<file path="src/rtl/gcd_pkg.sv">
// Shared types and helpers for the GCD job feeder and its operand FIFO.
package gcd_pkg;

    localparam int unsigned GCD_WIDTH = 8;

    typedef enum logic [1:0] {
        ST_IDLE   = 2'b00,
        ST_LAUNCH = 2'b01,
        ST_WAIT   = 2'b10,
        ST_RESULT = 2'b11
    } state_e;

    // Bits needed to index v entries (minimum 1).
    function automatic int unsigned clog2(input int unsigned v);
        int unsigned r;
        r = 0;
        for (int unsigned i = 0; i < 32; i++) begin
            if ((32'd1 << i) < v) r = i + 1;
        end
        return (r == 0) ? 1 : r;
    endfunction

endpackage

</file>
<file path="src/rtl/gcd_fifo.sv">
// Operand-pair FIFO; pointers carry a wrap bit so full and empty are distinguishable.
module gcd_fifo
    import gcd_pkg::*;
#(
    parameter int unsigned WIDTH = 16,
    parameter int unsigned DEPTH = 4
) (
    input  logic             CLK,
    input  logic             reset,
    input  logic             push,
    input  logic             pop,
    input  logic [WIDTH-1:0] wdata,
    output logic [WIDTH-1:0] rdata,
    output logic             full,
    output logic             empty
);

    localparam int unsigned AW = clog2(DEPTH);

    logic [AW:0]      wr_ptr_q;
    logic [AW:0]      rd_ptr_q;
    logic [WIDTH-1:0] mem_q [DEPTH];
    logic             wr_en;
    logic             rd_en;

    assign full  = (wr_ptr_q[AW-1:0] == rd_ptr_q[AW-1:0]) && (wr_ptr_q[AW] != rd_ptr_q[AW]);
    assign empty = (wr_ptr_q == rd_ptr_q);
    assign wr_en = push && !full;
    assign rd_en = pop && !empty;
    assign rdata = mem_q[rd_ptr_q[AW-1:0]];

    always_ff @(posedge CLK) begin
        if (reset) begin
            wr_ptr_q <= '0;
            rd_ptr_q <= '0;
        end else begin
            if (wr_en) wr_ptr_q <= wr_ptr_q + (AW+1)'(1);
            if (rd_en) rd_ptr_q <= rd_ptr_q + (AW+1)'(1);
        end
    end

    // Storage needs no reset; only entries between the pointers are ever read.
    always_ff @(posedge CLK) begin
        if (wr_en) mem_q[wr_ptr_q[AW-1:0]] <= wdata;
    end

endmodule

</file>
<file path="src/rtl/gcd_job_feeder.sv">
// Feeds queued operand pairs to the GCD core one at a time, short-circuits zero
// operands, and bounds every core run with a watchdog.
module gcd_job_feeder
    import gcd_pkg::*;
#(
    parameter int unsigned WIDTH   = GCD_WIDTH,
    parameter int unsigned DEPTH   = 4,
    parameter int unsigned TIMEOUT = 1024
) (
    input  logic             CLK,
    input  logic             reset,
    input  logic             in_valid,
    output logic             in_ready,
    input  logic [WIDTH-1:0] in_a,
    input  logic [WIDTH-1:0] in_b,
    output logic [WIDTH-1:0] core_x,
    output logic [WIDTH-1:0] core_y,
    output logic             core_go,
    input  logic             core_done,
    input  logic [WIDTH-1:0] core_result,
    output logic             res_valid,
    input  logic             res_ready,
    output logic [WIDTH-1:0] res_data,
    output logic             res_err,
    output logic             busy
);

    localparam int unsigned    WDW     = clog2(TIMEOUT);
    localparam logic [WDW-1:0] WD_LAST = WDW'(TIMEOUT - 1);

    state_e           state_q;
    logic [WDW-1:0]   wd_q;
    logic [WIDTH-1:0] core_x_q;
    logic [WIDTH-1:0] core_y_q;
    logic [WIDTH-1:0] res_data_q;
    logic             res_err_q;

    logic             fifo_full;
    logic             fifo_empty;
    logic             fifo_push;
    logic             fifo_pop;
    logic [2*WIDTH-1:0] fifo_rdata;
    logic [WIDTH-1:0] head_a;
    logic [WIDTH-1:0] head_b;

    assign in_ready        = !fifo_full;
    assign fifo_push       = in_valid && !fifo_full;
    assign fifo_pop        = (state_q == ST_IDLE) && !fifo_empty;
    assign {head_a, head_b} = fifo_rdata;

    gcd_fifo #(
        .WIDTH (2*WIDTH),
        .DEPTH (DEPTH)
    ) u_fifo (
        .CLK   (CLK),
        .reset (reset),
        .push  (fifo_push),
        .pop   (fifo_pop),
        .wdata ({in_a, in_b}),
        .rdata (fifo_rdata),
        .full  (fifo_full),
        .empty (fifo_empty)
    );

    // Job sequencer: a zero operand never reaches the core since its loop would not terminate.
    always_ff @(posedge CLK) begin
        if (reset) begin
            state_q    <= ST_IDLE;
            wd_q       <= '0;
            core_x_q   <= '0;
            core_y_q   <= '0;
            res_data_q <= '0;
            res_err_q  <= 1'b0;
        end else begin
            case (state_q)
                ST_IDLE: begin
                    if (!fifo_empty) begin
                        core_x_q  <= head_a;
                        core_y_q  <= head_b;
                        res_err_q <= 1'b0;
                        if (head_a == '0 || head_b == '0) begin
                            res_data_q <= head_a | head_b;
                            state_q    <= ST_RESULT;
                        end else begin
                            state_q <= ST_LAUNCH;
                        end
                    end
                end
                ST_LAUNCH: begin
                    wd_q    <= '0;
                    state_q <= ST_WAIT;
                end
                ST_WAIT: begin
                    if (core_done) begin
                        res_data_q <= core_result;
                        state_q    <= ST_RESULT;
                    end else if (wd_q == WD_LAST) begin
                        res_data_q <= '0;
                        res_err_q  <= 1'b1;
                        state_q    <= ST_RESULT;
                    end else begin
                        wd_q <= wd_q + WDW'(1);
                    end
                end
                ST_RESULT: begin
                    if (res_ready) state_q <= ST_IDLE;
                end
                default: state_q <= ST_IDLE;
            endcase
        end
    end

    assign core_x    = core_x_q;
    assign core_y    = core_y_q;
    assign res_data  = res_data_q;
    assign res_err   = res_err_q;
    assign core_go   = (state_q == ST_LAUNCH);
    assign res_valid = (state_q == ST_RESULT);
    assign busy      = (state_q != ST_IDLE);

endmodule
</file>
<file path="config.mk">
export PLATFORM = asap7
export DESIGN_NAME = gcd_job_feeder
export DESIGN_NICKNAME = d
export VERILOG_FILES = /design/src/rtl/gcd_pkg.sv /design/src/rtl/gcd_fifo.sv /design/src/rtl/gcd_job_feeder.sv
export SDC_FILE = /design/constraint.sdc
export NUM_CORES = 1
export LEC_CHECK = 0
export ABC_AREA = 0
export BUFFER_PORTS_ARGS = -buffer_cell BUFx2_ASAP7_75t_R
export CELL_PAD_IN_SITES_DETAIL_PLACEMENT = 1
export CELL_PAD_IN_SITES_GLOBAL_PLACEMENT = 1
export CORE_AREA = 1 1 14.2 14.4
export CORNER = BC
export DETAILED_ROUTE_END_ITERATION = 16
export DIE_AREA = 0 0 15.2 15.4
export PLACE_DENSITY = 0.77
export SYNTH_ARGS = -nofsm -noshare
export SYNTH_HDL_FRONTEND = slang
export SYNTH_SLANG_ARGS = --single-unit
</file>
<file path="constraint.sdc">
# times in ps, capacitances in fF
create_clock -name CLK -period 310 [get_ports CLK]
set_clock_uncertainty 10 [all_clocks]
set_input_delay 15.5 -clock CLK [delete_from_list [all_inputs] [get_ports CLK]]
set_output_delay 15.5 -clock CLK [all_outputs]
set_load 0.5 [all_outputs]
</file>
* Word-level counts from Yosys, hierarchy flattened
Memory sizes are Yosys's and may differ from the RTL's. A register that Yosys moved wholly into a read port is not among the register bits.
Cells that the tools add are included.
** Word-level totals
- Register bits after elaboration :: 43
- Bits in writable memories :: 64
- Output and inout port bits :: 29
- Logic and storage cells :: 69
- Memories kept :: 1
** Memories
- u_fifo.mem_q :: depth 4, bits a word 16, rd ports 1, clocked after Yosys merged registers in 1, wr ports 1, line gcd_fifo.sv:22 : logic [WIDTH-1:0] mem_q [DEPTH];
** Operators by class
- $add $sub $neg :: 3
- Eq/ne operators :: 14
- Multiplexer cells :: 22
- Bitwise gates (word level) :: 2
- Reduce and logical (&&, ||, !) cells :: 19
** Operators with widths (number)
- 8-bit two-way mux :: 4
- 10-bit two-way mux :: 2
- 10-bit case mux with 2 select lines :: 1
- 8-bit zero test :: 2
- 8-bit case mux with 2 select lines :: 1
- 2-bit two-way mux :: 7
- 10-bit by 1-bit adder with 10-bit output, second input constant :: 1
- 10-bit == test, second input constant :: 1
- 2-bit inequality test, second input constant :: 4
- 8-bit bitwise OR :: 1
- 2-bit case mux with 4 select lines :: 1
- 4-bit AND reduction :: 2
- 3-bit by 1-bit adder with 3-bit output, second input constant :: 2
- 3-bit AND reduction :: 2
- 2-bit nonzero test :: 3
- 1-bit logical AND :: 5
- 1-bit two-way mux :: 5
- 2-bit == test, second input constant :: 2
- 2-bit by 1-bit inequality test with 1-bit output, second input constant :: 2
- 3-bit == test :: 1
- 3-bit inequality test, second input constant :: 1
- 2-bit by 1-bit == test with 1-bit output, second input constant :: 1
- 2-bit == test :: 1
- 1-bit zero test :: 2
- 6 further kinds :: 6

* Logic depth before layout (Yosys ltp)
Gate-level depths: netlist (run 1).
- Word-level depth :: 7
- Gate-level depth with buffers :: 8

* Modules after synthesis
Synthesis (run 1) repeated with hierarchy kept, for this count alone.
** Unflattened totals
- Cells, all modules :: 627
- Area total of the unflattened synthesis :: 78.732 um2
** By module, submodules not included
- gcd_fifo :: times used 1, cells an instance 398, area each 51.030 um2
- gcd_job_feeder :: times used 1, cells an instance 229, area each 27.702 um2

* Worst setup path before layout (run 1)
Ideal clock, no wire load.
- Path type :: register to register
- Start point :: register with a tool-made name
- End point :: register state_q[1]
- Arrival time :: 224.6 ps
- Setup slack :: 60.2 ps
- Cell stages (with the launch flop) :: 9
- Path buffers :: 2
- Clock period less this slack :: 249.8 ps
- Cell sequence :: DFFHQNx1 > INVx3 > BUFx3 > BUFx3 > AO211x2 > AND4x1 > AND5x1 > OA21x2 > OA211x2
** RTL lines
- to (signal assigned) :: line gcd_job_feeder.sv:68 : state_q <= ST_IDLE;
- to (signal assigned) :: line gcd_job_feeder.sv:83 : state_q <= ST_RESULT;
- to (signal assigned) :: line gcd_job_feeder.sv:85 : state_q <= ST_LAUNCH;
- to (decl) :: line gcd_job_feeder.sv:31 : state_e state_q;

==> impl_metrics.py, run 1 <==
metrics = {
    "place": {
        "port_buffers": 57,
        "routabilityCongestion": 0.574,
        "placed_cell_area_um2": 87.6,
        "place_hpwl_um": 1340,
    },
    "sta": {
        "max_freq_mhz": 3460,
        "setup_viol": 0,
        "worst_slew_pin_slew_ps": 108,
        "relSlewSlack": 0.662,
        "fin_tns_setup_ps": 0,
        "fin_crit_ps": 289,
        "rsz0062_at_grt": "no",
        "fin_crit_sh": 0.933,
        "slew_viol_final": 0,
        "hold_viol": 0,
    },
    "critical_path": {
        "rr_endpoint": "res_data[0]",
        "worstPathCellList": "BUFx3, AND2x2, AOI211x1, OR4x1, OR5x1, AND5x1, OR3x1",
        "end_kind": "register",
        "cp.buffers_inverters": 1,
        "crit_arrival_ps": 330,
        "critPathMaxStageDelay_ps": 58,
        "r2r_cells": 7,
        "crit_family": "simple AND/OR/NAND/NOR gates",
        "worstSetupStartpointType": "register",
        "worstPathMaxFanout": 40,
        "path_class": "reg2reg",
        "rrSetupSlack_ps": 21,
        "crit_slowest_cell": "OR5x1",
        "critPathRequiredTime_ps": 350,
    },
    "synth": {
        "synth_fp_nets": 635,
        "synth-seq-cells": 109,
        "yosys_warnings": 1,
        "yosysSeqAreaShare": 0.387,
        "synth_top_area_share": 0.387,
        "yosysUniqueCellTypes": 30,
        "async_flop_share": 0,
        "syn_inst": 606,
        "ys.flop_type": "DFFHQNx1",
        "netlist_area_um2": 82.2,
        "avgSynthCellArea_um2": 0.136,
        "yosysTopAreaCell": "DFFHQNx1",
        "synthTopCellsByArea": "DFFHQNx1, NAND2x1, AO211x2, OA21x2, OA211x2",
    },
    "clock_network": {
        "root_buffer": "BUFx4",
        "clock_path_buffers": 2,
        "h-tree-depth": 3,
        "clock_latency_ps": 52,
        "cts_tree": "built",
        "clk_pin_slew_ps": 25,
        "clock-sinks": 109,
        "cts_buffers": 9,
        "post_cts_resized": 0,
        "post-cts-setup-buffers": 0,
    },
    "hold_path": {
        "hp-class": "in2reg",
        "min_path_cells": 6,
        "min_from": "core_result[6]",
        "worstHoldEndpoint": "res_data[6]",
    },
    "layout": {
        "area_growth_pct": 15.9,
        "diodes": 0,
        "drive_gt1_frac": 0.433,
        "final_cell_area_um2": 95.2,
        "regArea_um2": 31.8,
        "fin_nets": 752,
        "multi_input_area_um2": 44.8,
        "nFillCells": 1212,
        "postLayoutCoreUtil": 0.549,
    },
    "floorplanning": {
        "core_area_um2": 174,
        "ios": 58,
        "dieHeight_um": 15.4,
        "die_area_um2": 234,
        "die_width_um": 15.2,
        "start_util": 0.473,
        "rows": 49,
    },
    "power": {
        "switching_share": 0.355,
        "power.density_mw_per_mm2": 24100,
        "pwr-share-clk": 0.155,
        "switching_power_mw": 0.814,
        "leakagePower_nw": 57.4,
        "comb_power_share": 0.458,
        "power.internal_mw": 1.48,
        "irDropWorstVdd_mv": 4.56,
        "seq_power_share": 0.387,
    },
    "route": {
        "drt-vias-per-instance": 7.24,
        "drt_iter0_markers": 192,
        "dr.pass1.iters": 4,
        "routed_wl_um": 1830,
        "wire_per_inst_um": 2.22,
        "antenna_left": 0,
        "drcViolationCount": 0,
        "dr_total_vias": 5983,
    },
    "global_route": {
        "grt_pass1_wl_um": 2910,
        "grt_pass1_vias": 5799,
        "grt_max_degree": 41,
        "grt-ovfl-total": 0,
        "grt_usage": 0.0957,
    },
    "outcome": {
        "outcome": "finished clean",
    },
    "run": {
        "drv_cap": 0,
    },
}
-- power by group through the flow --
stage | combinational, mW | clock, mW | sequential, mW
6_report | 1.05 | 0.355 | 0.888
5_1_grt | 1.10 | 0.372 | 0.897
4_1_cts | 1.05 | 0.357 | 0.889
3_5_place_dp | 1.01 | 0 | 0.912
3_3_place_gp | 0.998 | 0 | 0.911
2_1_floorplan | 0.852 | 0 | 0.890
-- what timing repair did --
| item | CTS | global route |
|---|---|---|
| hold endpoints to repair | 74 | 0 |
| endpoints found under the setup margin | 0 | 0 |
| hold buffers | 74 | 0 |
-- cells by family after synthesis --
logic type | count (synthesis) | share of synthesized area
compound gates | 165 | 0.268
flops | 109 | 0.387
xor+xnor | 9 | 0.0176
buf+inv | 91 | 0.0678
simple gates | 232 | 0.260
-- cells in the final DEF (no fill, tap or decap), types with 10 or more instances in the layout --
cell / count
AND2x2: 33
AND3x1: 19
AND4x1: 13
AND5x1: 10
AO211x2: 24
AO21x1: 30
AOI211x1: 18
BUFx2: 134
BUFx3: 10
DFFHQNx1: 109
INVx1: 48
NAND2x1: 65
NOR2x1: 35
OA211x2: 28
OA21x2: 42
OR3x1: 27
OR5x1: 12
-- layout make-up --
cell class | count | share of cell area
multi-input cells | 406 | 0.471
well taps | 98 | 0.0300
clock buffers | 15 | 0.0224
inverters | 50 | 0.0237
repair buffers | 147 | 0.119
clock inverters | 1 | 0.000765
flip-flops and latches | 109 | 0.334
-- synthesized netlist by cell type, drive strengths merged, types with 9 or more instances --
| cell type | count |
|---|---|
| DFFHQN | 109 |
| NAND2 | 65 |
| INV | 50 |
| OA21 | 42 |
| BUF | 41 |
| NOR2 | 35 |
| AND2 | 33 |
| AO21 | 30 |
| OA211 | 28 |
| OR3 | 27 |
| AO211 | 24 |
| AND3 | 19 |
| AOI211 | 18 |
| AND4 | 13 |
| OR5 | 12 |
| AND5 | 10 |
| AOI21 | 9 |
| OR2 | 9 |
-- layer usage --
metal / vias up / global-route usage / wire length [um]
M7: - / 0 / 0
M6: 0 / 0 / 0
M5: 0 / 0.0208 / 37
M4: 35 / 0.0238 / 123
M3: 277 / 0.198 / 929
M2: 3293 / 0.222 / 742
M1: 2378 / - / -
-- worst max-delay path by stage --
stage	from	end	slack, ps	cells after the start
after floorplan	register	state_q[1]	60	8
after global placement	register	res_data[7]	27	7
after detailed placement	register	res_data[0]	22	7
after CTS	register	res_data[0]	26	7
after global routing	register	res_data[6]	13	7
final	register	res_data[0]	21	7
-- through the flow --
| step | hold slack, ps | total power, mW | std cells | setup WS, ps |
|---|---|---|---|---|
| floorplan | 7.66 | 1.74 | 606 | 60.2 |
| detailed placement | 24.4 | 1.92 | 736 | 22.5 |
| finish | 0.484 | 2.29 | 826 | 20.7 |
| global route | 1.61 | 2.37 | 826 | 12.9 |
| global placement | 23.8 | 1.91 | 736 | 27.3 |
| CTS | 0.639 | 2.30 | 826 | 25.8 |
-- registers in the layout, indices dropped and copies added, names as in the netlist, named ones only --
name / count
res_err: 1
state_q: 2
u_fifo.wr_ptr_q: 3
u_fifo.rd_ptr_q: 3
u_fifo.mem_q: 64
res_data: 8
wd_q: 10
core_y: 8
core_x: 8
-- worst reg2reg max path: cells and delay by family, from the launching register on --
family,cells,stage delay (ps)
AOI/OAI and AO/OA,1,13
buffers and inverters,1,43
and+or+nand+nor,5,175
DFF,1,47
Power figures use the tool's default switching activity.
==> run 2, diff against run 1 <==
ABC_AREA = 1   (was 0)
PLACE_DENSITY = default   (was 0.77)
PLACE_DENSITY_LB_ADDON = 0.25   (was default)
==> impl_metrics.py, run 2 <==
metrics = {
    "synth": {
        "yosysSeqAreaShare": 0.387,
        "avgSynthCellArea_um2": 0.135,
        "yosys_warnings": 1,
        "synth.most_common_cell": "DFFHQNx1",
        "async_flop_share": 0,
        "syn_inst": 610,
        "ys.flop_type": "DFFHQNx1",
        "yosysUniqueCellTypes": 32,
        "synthTopCellsByArea": "DFFHQNx1, OA21x2, NOR2x2, NAND2x1, NOR2x1",
        "synth_fp_nets": 639,
        "synth_top_area_share": 0.387,
        "netlist_area_um2": 82.1,
        "synthTopCellsByCount": "DFFHQNx1, OA21x2, NAND2x1",
        "synth-seq-cells": 109,
        "yosysTopAreaCell": "DFFHQNx1",
    },
    "floorplanning": {
        "core_area_um2": 174,
        "die_area_um2": 234,
        "start_util": 0.473,
        "ios": 58,
        "die_width_um": 15.2,
        "dieHeight_um": 15.4,
        "rows": 49,
    },
    "route": {
        "routed_wl_um": 1580,
        "antenna_left": 0,
        "drt_iter0_markers": 78,
        "wire_per_inst_um": 1.87,
        "drt-vias-per-instance": 6.34,
        "dr.pass1.iters": 2,
        "drcViolationCount": 0,
        "dr_total_vias": 5335,
    },
    "sta": {
        "fin_tns_setup_ps": 0,
        "fin_crit_ps": 267,
        "relSlewSlack": 0.664,
        "fin_crit_sh": 0.863,
        "worst_slew_pin_slew_ps": 107,
        "rsz0062_at_grt": "no",
        "hold_viol": 0,
        "whs_ps": 2.15,
        "slew_viol_final": 0,
        "max_freq_mhz": 3740,
        "setup_viol": 0,
    },
    "place": {
        "routabilityCongestion": 0.556,
        "place_hpwl_um": 1120,
        "port_buffers": 57,
    },
    "layout": {
        "diodes": 0,
        "area_growth_pct": 15.1,
        "fin_nets": 767,
        "drive_gt1_frac": 0.463,
        "postLayoutCoreUtil": 0.545,
        "final_cell_mix": "BUFx2, DFFHQNx1, OA21x2, NAND2x1, NOR2x1",
        "largest_reg_flops": 64,
        "mostFrequentLayoutCell": "BUFx2",
    },
    "global_route": {
        "grt_pass1_vias": 5483,
        "grt-ovfl-total": 0,
        "grt_pass1_wl_um": 2640,
        "grt_max_degree": 33,
        "grt_usage": 0.0863,
    },
    "critical_path": {
        "end_kind": "register",
        "critPathRequiredTime_ps": 339,
        "path_class": "reg2reg",
        "worstSetupStartpointType": "register",
        "endpoint": "res_data[3]",
        "crit_arrival_ps": 297,
        "r2r_cells": 10,
        "worstPathMaxFanout": 32,
        "rrSetupSlack_ps": 43,
        "rr_endpoint": "res_data[3]",
    },
    "power": {
        "power.density_mw_per_mm2": 28600,
        "power_mw": 2.70,
        "leakagePower_nw": 58.6,
        "irDropWorstVdd_mv": 6.39,
    },
    "hold_path": {
        "min_from": "core_done",
        "hp-class": "in2reg",
    },
    "clock_network": {
        "clk_pin_slew_ps": 25,
        "clock-sinks": 109,
        "root_buffer": "BUFx4",
        "post_cts_resized": 0,
        "h-tree-depth": 3,
        "clock_path_buffers": 2,
        "cts_buffers": 9,
        "cts_tree": "built",
        "clock_latency_ps": 51,
    },
    "outcome": {
        "outcome": "finished clean",
    },
    "run": {
        "drv_cap": 0,
    },
}
==> run 2: kinds of logic (layout without fill, tap and decap cells) <==
group,after synthesis,after routing,synth area share
AND/OR/NAND/NOR,232,232,0.295
AO/OA/AOI/OAI,186,186,0.237
XOR/XNOR,3,3,0.00621
flip-flops,109,109,0.387
buffers and inverters,80,213,0.0742
==> run 2: worst max-delay path: stages (launching register included) <==
cell      delay, ps
DFFHQNx1         57
BUFx6f           35
OAI21x1          23
NOR2x2           11
NOR2x2           11
NOR2x1           13
NAND2x2          13
NOR2x2           12
NOR3x1           34
OAI21x1          15
AOI21x1          10
==> run 2: worst min path at each step <==
stage,endpoint,slack (ps),cells after the start
2_1_floorplan,u_fifo.mem_q[3][7],9,1
3_3_place_gp,u_fifo.mem_q[3][4],25,2
3_5_place_dp,u_fifo.mem_q[3][3],26,2
4_1_cts,u_fifo.wr_ptr_q[2],0.6,5
5_1_grt,res_data[1],0.4,5
6_report,res_data[0],2,5
==> run 2: where the power goes <==
group | total (mW) | internal, mW | switching [mW] | leakage (nW)
Combinational | 1.41 | 0.620 | 0.790 | 40.2
Sequential | 0.932 | 0.802 | 0.130 | 16.5
Clock | 0.358 | 0.174 | 0.184 | 1.91
Total | 2.70 | 1.60 | 1.10 | 58.6
==> run 2: repair_timing <==
item	in CTS	in global routing
endpoints found under the hold margin	80	0
setup buffers	0	0
hold buffers	81	0
==> run 2: layout make-up <==
class | instances | area (um2)
clock buffer | 14 | 2.01
tap | 98 | 2.86
multi-input combinational | 421 | 44.2
inverter | 50 | 2.54
fill | 1234 | 79.1
sequential | 109 | 31.8
clock inverter | 2 | 0.219
timing repair buffer | 147 | 10.9
==> run 2: per-layer routing <==
layer	track usage	wire length, um
M4	0.0165	75
M2	0.204	682
M7	0	0
M5	0.0223	30
M3	0.177	788
M6	0	0
==> run 2: metrics by stage <==
stage	std cells	area (um2)	setup WS, ps
6_report	841	94.6	42.6
4_1_cts	841	94.6	42.6
5_1_grt	841	94.6	33.2
3_5_place_dp	744	86.4	43.8
3_3_place_gp	744	86.4	50.3
2_1_floorplan	610	82.1	81.1
